--- src/rtl/noc_bridge_pkg.sv ---
// Shared NoC bridge types and constants for the AXIS width converters.
package noc_bridge_pkg;

  localparam int unsigned BridgeUserWidth   = 8;
  localparam int unsigned ChunkWidthDefault = 16;

  typedef logic [BridgeUserWidth-1:0] bridge_user_t;

  typedef enum logic {
    SER_IDLE = 1'b0,
    SER_SEND = 1'b1
  } ser_state_e;

  function automatic int unsigned num_chunks(input int unsigned payload_width,
                                             input int unsigned chunk_width);
    return (payload_width + chunk_width - 1) / chunk_width;
  endfunction

  // Never zero, so a single-chunk configuration still gets a real counter bit.
  function automatic int unsigned chunk_cnt_width(input int unsigned n);
    return (n > 1) ? $clog2(n) : 1;
  endfunction

endpackage

--- src/rtl/noc_bridge_axis_serializer.sv ---
// Splits each wide bridge beat {tuser, tdata} into ChunkWidth link chunks, LSB chunk first.
//   state    | meaning
//   SER_IDLE | no beat held, ready for a new wide beat
//   SER_SEND | beat held in payload_q, cnt_q selects the chunk on the link
module noc_bridge_axis_serializer
  import noc_bridge_pkg::*;
#(
  parameter int unsigned DataWidth    = 72,
  parameter int unsigned UserWidth    = BridgeUserWidth,
  parameter int unsigned ChunkWidth   = ChunkWidthDefault,
  parameter bit          IgnoreAssert = 1'b0
) (
  input  logic                  clk_i,
  input  logic                  rst_ni,
  input  logic [DataWidth-1:0]  s_tdata_i,
  input  logic [UserWidth-1:0]  s_tuser_i,
  input  logic                  s_tvalid_i,
  output logic                  s_tready_o,
  output logic [ChunkWidth-1:0] m_tdata_o,
  output logic                  m_tlast_o,
  output logic                  m_tvalid_o,
  input  logic                  m_tready_i
);

  localparam int unsigned PayloadWidth = DataWidth + UserWidth;
  localparam int unsigned NumChunks    = num_chunks(PayloadWidth, ChunkWidth);
  localparam int unsigned PaddedWidth  = NumChunks * ChunkWidth;
  localparam int unsigned CntWidth     = chunk_cnt_width(NumChunks);
  localparam logic [CntWidth-1:0] LastIdx = CntWidth'(NumChunks - 1);

  ser_state_e                           state_q, state_d;
  logic [CntWidth-1:0]                  cnt_q, cnt_d;
  logic [NumChunks-1:0][ChunkWidth-1:0] payload_q, payload_d;
  logic [PaddedWidth-1:0]               load_payload;
  logic                                 beat_hs;
  logic                                 chunk_hs;

  always_comb begin
    load_payload                     = '0;
    load_payload[PayloadWidth-1:0]   = {s_tuser_i, s_tdata_i};
  end

  assign beat_hs  = s_tvalid_i & s_tready_o;
  assign chunk_hs = m_tvalid_o & m_tready_i;

  always_ff @(posedge clk_i or negedge rst_ni) begin
    if (!rst_ni) begin
      state_q   <= SER_IDLE;
      cnt_q     <= '0;
      payload_q <= '0;
    end else begin
      state_q   <= state_d;
      cnt_q     <= cnt_d;
      payload_q <= payload_d;
    end
  end

  // A new beat always wins over the last-chunk retire, which gives back-to-back beats.
  always_comb begin
    state_d   = state_q;
    cnt_d     = cnt_q;
    payload_d = payload_q;
    if (beat_hs) begin
      state_d   = SER_SEND;
      cnt_d     = '0;
      payload_d = load_payload;
    end else if (chunk_hs) begin
      if (m_tlast_o) begin
        state_d = SER_IDLE;
        cnt_d   = '0;
      end else begin
        cnt_d   = cnt_q + CntWidth'(1);
      end
    end
  end

  // Wide ready is gated by rst_ni so nothing is accepted while reset is held.
  always_comb begin
    s_tready_o = 1'b0;
    m_tvalid_o = 1'b0;
    m_tlast_o  = 1'b0;
    m_tdata_o  = '0;
    unique case (state_q)
      SER_IDLE: begin
        s_tready_o = rst_ni;
      end
      SER_SEND: begin
        m_tvalid_o = 1'b1;
        m_tlast_o  = (cnt_q == LastIdx);
        m_tdata_o  = payload_q[cnt_q];
        s_tready_o = rst_ni & m_tlast_o & m_tready_i;
      end
      default: ;
    endcase
  end

  if (!IgnoreAssert) begin : g_assert
    a_chunk_width: assert property (@(posedge clk_i) ChunkWidth > 0);

    a_m_stable: assert property (@(posedge clk_i) disable iff (!rst_ni)
      (m_tvalid_o && !m_tready_i) |=>
        (m_tvalid_o && $stable(m_tdata_o) && $stable(m_tlast_o)));

    a_cnt_range: assert property (@(posedge clk_i) disable iff (!rst_ni)
      cnt_q <= LastIdx);
  end

endmodule

--- config.mk ---
export PLATFORM = ihp-sg13g2
export DESIGN_NAME = noc_bridge_axis_serializer
export DESIGN_NICKNAME = d
export VERILOG_FILES = /design/src/rtl/noc_bridge_pkg.sv /design/src/rtl/noc_bridge_axis_serializer.sv
export SDC_FILE = /design/constraint.sdc
export NUM_CORES = 1
export LEC_CHECK = 0
export BUFFER_PORTS_ARGS = -buffer_cell sg13g2_buf_1
export CAP_MARGIN = 0
export CORE_ASPECT_RATIO = 1.1
export CORE_UTILIZATION = 40
export DETAILED_ROUTE_END_ITERATION = 10
export HOLD_SLACK_MARGIN = 0.05
export PLACE_DENSITY = 0.72
export SYNTH_ARGS = -nofsm -noshare
export SYNTH_HDL_FRONTEND = slang
export SYNTH_SLANG_ARGS = --single-unit
--- constraint.sdc ---
create_clock -name clk_i -period 2.2 [get_ports clk_i]
set_input_delay 0.44 -clock clk_i [delete_from_list [all_inputs] [get_ports clk_i]]
set_output_delay 0.44 -clock clk_i [all_outputs]
set_load 0.02 [all_outputs]
=== After elaboration in Yosys (flattened, before gate mapping) ===
Index checks and enable logic that the tools add are counted.

* Memory bits (writable): 0
* Output and inout port bits: 19
* Input port bits: 84
* Memories: 0
* Logic and storage cells: 30
* Bits in latches: 0
* ROM bits: 0
* Flip-flop bits (word level): 84

* Shifts and indexed selects: 0
* Eq/ne operators: 1
* Reduce and logical (&&, ||, !) cells: 3
* Bitwise gates (word level): 5
* Multiply operators: 0
* Div/mod/pow operators: 0
* Muxes and demuxes: 12
* Add/subtract/negate cells: 1
* $lt $le $gt $ge: 1

{| class="wikitable"
|+ Operators by type and width
! operator !! count
|-
| binary-select mux 16 bit (select 3 bit) || 1
|-
| two-way mux 16 bit || 2
|-
| two-way mux 3 bit || 3
|-
| two-way mux 1 bit || 5
|-
| AND 1 bit || 4
|-
| less-than comparator 3 x 4 -> 1 bit, second input constant || 1
|-
| nonzero test 2 bit || 2
|-
| adder 3 x 1 -> 3 bit, second input constant || 1
|-
| equality test 3 bit, second input constant || 1
|-
| case mux 1 bit (2 select lines) || 1
|-
| AND reduction 2 bit || 1
|-
| NOT 1 bit || 1
|}

=== Logic depth before layout (Yosys ltp) ===
Gate-level depths: netlist of the first run.

* Word-level depth: 7
* Depth in mapped cells: 7

=== Worst setup path before layout of the first run ===
No wires, ideal clock.

* Path kind: register -> output
* Start point: register state_q
* End point: output port m_tdata_o[10]
* Data required time: 1.760 ns
* Arrival time: 0.986 ns
* Path buffers: 1
* Path slack: 0.774 ns
* Cell stages (with the launch flop): 6
* Cell sequence: dfrbpq_1 > inv_1 > nor3_2 > buf_1 > a22oi_1 > o21ai_1

* Cells in the longest elaborated chain, start to end: 1

{| class="wikitable"
|+ RTL lines
! item !! RTL line !! RTL
|-
| start: declaration || noc_bridge_axis_serializer.sv:31 || <nowiki>ser_state_e state_q, state_d;</nowiki>
|-
| start signal: assignment || noc_bridge_axis_serializer.sv:52 || <nowiki>state_q <= state_d;</nowiki>
|-
| two-way mux 16 bit || noc_bridge_axis_serializer.sv:83 || <nowiki>unique case (state_q)</nowiki>
|-
| end: declaration || noc_bridge_axis_serializer.sv:19 || <nowiki>output logic [ChunkWidth-1:0] m_tdata_o,</nowiki>
|}

No other way between the ends.

=== Worst setup path after layout of the first run ===
* Start point: register state_q
* End point: output port m_tdata_o[2]

Same word-level chain as after synthesis.

==> results of run 1 <==
## metal layers
layer / track usage (%) / wire length, um / vias to the layer above
Metal4: 0.01558 / 123 / 0
Metal1: - / - / 1409
Metal2: 15.84 / 7308 / 1164
Metal5: 0 / 0 / -
Metal3: 10.62 / 6023 / 36
## flip-flops by register name, summed over array words and instances, names as in the netlist
register / flops
state_q: 1
payload_q: 80
cnt_q: 3
## per-stage QoR
stage	setup slack, ns	utilization (%)	area, um^2	total power, mW	instances
after floorplan	0.7738	-	7334	4.643	291
after global placement	0.5053	43.77	7875	5.040	416
after detailed placement	0.4423	43.77	7875	5.071	416
after CTS	0.2049	48.30	8689	6.688	445
after global routing	0.05996	48.30	8689	6.943	445
final	0.2071	48.30	8689	6.634	445
## power groups by stage
stage	sequential (mW)	clock (mW)	combinational, mW
final	3.32	1.59	1.72
after global routing	3.39	1.66	1.89
after global placement	3.33	0	1.71
after CTS	3.33	1.61	1.74
after floorplan	3.25	0	1.39
after detailed placement	3.35	0	1.73
## critical path, stage by stage, from the launching register on
cell and delay (ns):
dfrbpq_1 0.26, inv_1 0.15, nor3_2 0.28, buf_1 0.25, a22oi_1 0.11, o21ai_1 0.07, buf_1 0.14
## logic make-up (layout without fill, tap and decap cells)
family,after synthesis,after routing,share of synthesized area (%)
AND/OR/NAND/NOR,13,13,1.856
buffers and inverters,39,193,8.462
AO/OA/AOI/OAI,42,42,5.608
flip-flops,84,84,56.12
multiplexers,113,113,27.96
## area by class of cell
type | instances | area, um^2
clock inverter | 12 | 65.32
inverter | 21 | 114.3
timing repair buffer | 143 | 1047
fill | 1011 | 9302
sequential | 84 | 4115
clock buffer | 17 | 749.3
multi-input combinational | 168 | 2598
## worst paths after layout
path / startpoint / to / slack, ns
max in group asynchronous: rst_ni / payload_q[1] / 0.84
min in group asynchronous: rst_ni / payload_q[70] / 0.47
max reg2reg: cnt_q[2] / payload_q[23] / 0.70
min reg2reg: payload_q[46] / payload_q[46] / 0.31
max: state_q / m_tdata_o[2] / 0.21
min: payload_q[46] / payload_q[46] / 0.31
## layout by cell type, fill, tap and decap left out
master,Yosys,final
buf_8,2,1
nand4_1,2,2
nor2b_1,1,1
buf_1,7,138
nand3_1,2,2
dfrbpq_1,84,84
nor2b_2,1,1
nand2b_1,2,2
nand2_1,2,2
and2_1,1,1
o21ai_1,22,22
mux2_1,113,113
a21oi_1,3,3
buf_16,9,16
a22oi_1,17,17
inv_1,21,33
buf_2,0,5
nor3_2,2,2
==> results.ini, run 1 <==
[sta]
final.min_clock_period_ns = 1.993
tightest_slew_ns = 0.2883
final-setup-viol-count = 0
report.final.slew_viol_count = 0
slew_headroom_pct = 88.50
hold_ws_ns = 0.3147
hold_violations = 0
tns_ns = 0
rsz0062_at_grt = false
clock_skew_ns = 0.005704
fmax_mhz = 501.8
drv_fanout = 1
period_share_pct = 90.59

[critical_path]
crit_path_start_kind = register
crit_type = reg -> out
cp-end-kind = output pin
cp_max_fo = 8
worstPathRequired_ns = 1.76
reg2reg_depth = 6
crit_arrival_ns = 1.55

[global_routing]
grt_max_degree = 17
grt_pass1_wl_mm = 20.33
antenna_found_initial = 0
gr-total-overflow = 0
grt_pass1_vias = 2893
grt_usage_pct = 6.497

[floorplanning]
pin_count = 103
die_w_um = 164.1
start_util_pct = 40.76
die_h_um = 177.0
core_mm2 = 0.01799
nWellTaps = 0
die_area_mm2 = 0.02905
row_count = 37

[synth]
synth_cell_types = 17
yosysMostFrequentCell = mux2_1
seq_area_frac_synth_pct = 56.12
netlist_area_mm2 = 0.007334
yosys.area.top_type = dfrbpq_1
syn_nets = 375
ys.warnings.count = 1
synth_top_area_share_pct = 56.12
synth_area_leaders = dfrbpq_1 56%, mux2_1 28%, buf_16 5.6%, o21ai_1 2.7%, a22oi_1 2.5%
syn_inst = 291
synth_ff_type = dfrbpq_1
ys_ff_latch = 84
synth_common_cells = 113 x mux2_1, 84 x dfrbpq_1, 22 x o21ai_1
syn_avg_cell_area_um2 = 25.20

[clock_tree]
cts_hold_buffers = 0
clk_pin_slew_ns = 0.03
cts_tree = built
cts_sinks = 84
htree_levels = 4
root_buffer = buf_8
post-cts-setup-buffer-count = 0
cts_made_buffers = 17
insertion_delay_ns = 0.29
ctsResizeCount = 0
cts_max_path_buffers = 2

[power]
pwr-share-seq_pct = 50.1
swShare_pct = 23.18
p_per_area_mw_per_mm2 = 763.5
internal_power_mw = 5.096
power_leakage_nw = 641.0
power_frac_comb_pct = 26.0
clkPwrFrac_pct = 23.9
vdd_drop_max_v = 0.006801
switchingPower_mw = 1.538

[min_path]
hp-class = reg -> reg
holdPathStages = 1

[placed_design]
port_buffers = 102
dp_hpwl_mm = 10.78
gp_congestion = 0.5267

[detailed_routing]
wl_per_cell_um = 30.24
routed_via_density = 5.863
dr.pass1.iters = 4
drt-total-wl_mm = 13.46
ant_nets = 0
drt-initial-drc-count = 140
vias = 2609
drc = 0

[finish]
diodes = 0
drive_gt1_share_pct = 5.618
fin_nets = 519
area_growth_pct = 18.48

[status]
violations = max-fanout violations
status = finished, violations left

[flow_run]
max_cap_violations = 0

Note: power is estimated with default switching activity, not from simulation.
==> inputs of run 2 (changes only) <==
--- a/config.mk
+++ b/config.mk
@@ -5,6 +5,7 @@
 export SDC_FILE = /design/constraint.sdc
 export NUM_CORES = 1
 export LEC_CHECK = 0
+export ABC_AREA = 1
 export BUFFER_PORTS_ARGS = -buffer_cell sg13g2_buf_1
 export CAP_MARGIN = 0
 export CORE_ASPECT_RATIO = 1.1
==> run 2 against run 1 <==
- the run still ends with max-fanout violations unresolved
- critical path depth increased by 1
- register-to-register slack about the same
- clock skew is 0.0022 ns lower
- largest cell class unchanged
- largest power group unchanged
==> results.ini, run 2 <==
[critical_path]
cp-end-kind = output pin
crit_path_start_kind = register
crit_arrival_ns = 1.46
worstPathRequired_ns = 1.76
cp_max_fo = 8
crit_type = reg -> out

[power]
power_leakage_nw = 603.0
p_per_area_mw_per_mm2 = 698.7
vdd_drop_max_v = 0.007322

[global_routing]
gr-total-overflow = 0
grt_pass1_wl_mm = 28.37
grt_pass1_vias = 4212
grtUsagemetal4_pct = 0.1418
antenna_found_initial = 0
grt_max_degree = 17
top_usage_layer = Metal2
use_metal3_pct = 12.69
grt_usage_pct = 8.665
gr-usage-metal2_pct = 23.31

[finish]
mostFrequentLayoutCells = 232 x nand2_1, 179 x buf_1, 84 x dfrbpq_1, 80 x nand4_1, 32 x a22oi_1
top_regs = payload_q: 80 flops, cnt_q: 3 flops, state_q: 1 flops
layout_commonest_cell = nand2_1
fin_nets = 735
regMostFlops = payload_q
fin_util_pct = 51.17
largest_reg_flops = 80
fin_cells = 661
area_growth_pct = 23.35
diodes = 0
drive_gt1_share_pct = 3.480

[synth]
syn_avg_cell_area_um2 = 15.40
ys.warnings.count = 1
seq_area_frac_synth_pct = 54.33
synth_common_cells = 232 x nand2_1, 84 x dfrbpq_1, 80 x nand4_1
syn_nets = 576
synth_area_leaders = dfrbpq_1 54%, nand2_1 22%, nand4_1 11%, a22oi_1 4.6%, buf_1 2.5%
netlist_area_mm2 = 0.007575
synth_cell_types = 15
ys_ff_latch = 84
synth_top_area_share_pct = 54.33
syn_inst = 492
yosys.area.top_type = dfrbpq_1
synth_ff_type = dfrbpq_1
yosysMostFrequentCell = nand2_1

[clock_tree]
root_buffer = buf_8
htree_levels = 4
post-cts-setup-buffer-count = 0
ctsResizeCount = 0
cts_made_buffers = 17
cts_tree = built
clk_pin_slew_ns = 0.03
insertion_delay_ns = 0.30
cts_max_path_buffers = 2
cts_sinks = 84
cts_hold_buffers = 0

[detailed_routing]
drt-total-wl_mm = 18.70
routed_via_density = 6.225
ant_nets = 0
dr.pass1.iters = 5
drt-initial-drc-count = 275
wl_per_cell_um = 28.29
vias = 4115
wl_metal4_um = 847
wl_metal2_mm = 9.844
wl_metal3_mm = 7.989
drc = 0

[floorplanning]
core_mm2 = 0.01826
pin_count = 103
nWellTaps = 0
start_util_pct = 41.48
row_count = 37
die_area_mm2 = 0.02981
die_w_um = 166.2
die_h_um = 179.3

[sta]
clock_skew_ns = 0.003478
tns_ns = 0
hold_ws_ns = 0.2857
period_share_pct = 86.58
tightest_slew_ns = 0.2839
report.final.slew_viol_count = 0
slew_headroom_pct = 88.68
hold_violations = 0
final.min_clock_period_ns = 1.905
rsz0062_at_grt = false
drv_fanout = 1
fmax_mhz = 525.0
final-setup-viol-count = 0

[status]
status = finished, violations left
violations = max-fanout violations

[placed_design]
dpl.cell_count = 632
port_buffers = 102
dp_hpwl_mm = 15.14
gp_congestion = 0.5252

[min_path]
hp-class = reg -> reg

[flow_run]
max_cap_violations = 0

[run 2: metrics by stage]
stage          area, um^2  setup WS [ns]  power (mW)
2_1_floorplan        7575         0.8254       4.287
5_1_grt              9344         0.1896       6.867
4_1_cts              9344         0.2685       6.555
3_5_place_dp         8529         0.5669       4.926
3_3_place_gp         8529         0.6133       4.861
6_report             9344         0.2952       6.529
[run 2: cells by family (layout without fill, tap and decap cells)]
| kind of cell | Yosys count | after routing | synth area share (%) |
|---|---|---|---|
| compound gates | 35 | 35 | 4.943 |
| xor+xnor | 1 | 1 | 0.1916 |
| buf+inv | 48 | 217 | 5.390 |
| flops | 84 | 84 | 54.33 |
| simple gates | 324 | 324 | 35.14 |
[run 2: path summary, 6_finish.rpt]
kind / start / endpoint / slack [ns] / cells after the start
max: cnt_q[1] / m_tdata_o[6] / 0.30 / 7
min: payload_q[78] / payload_q[78] / 0.29 / 2
max reg2reg: cnt_q[1] / payload_q[79] / 0.71 / 8
min reg2reg: payload_q[78] / payload_q[78] / 0.29 / 2
max in group asynchronous: rst_ni / payload_q[68] / 1.08 / 5
min in group asynchronous: rst_ni / payload_q[51] / 0.54 / 2
[run 2: layer usage]
metal / share of wire, % / vias up
Metal1: - / 2086
Metal2: 53 / 1894
Metal3: 43 / 133
Metal4: 4.5 / 2
Metal5: 0.096 / -
[run 2: worst max-delay path, stage by stage (launching register included)]
cell	delay [ns]
dfrbpq_1	0.23
nor2b_1	0.25
buf_1	0.21
a22oi_1	0.13
nand2_1	0.09
nand2_1	0.08
nand2_1	0.05
buf_1	0.12
[run 2: cell type report]
type                    instances  area, um^2
multi-input cells             360        3052
inverters                       5       27.22
clock buffers                  17       749.3
clock inverters                12       65.32
fillers                      1083        8916
repair buffers                183        1335
flip-flops and latches         84        4115
[run 2: power breakdown]
| group | switching (mW) | internal [mW] |
|---|---|---|
| Combinational | 1.07 | 0.543 |
| Sequential | 0.271 | 3.04 |
| Clock | 0.509 | 1.10 |
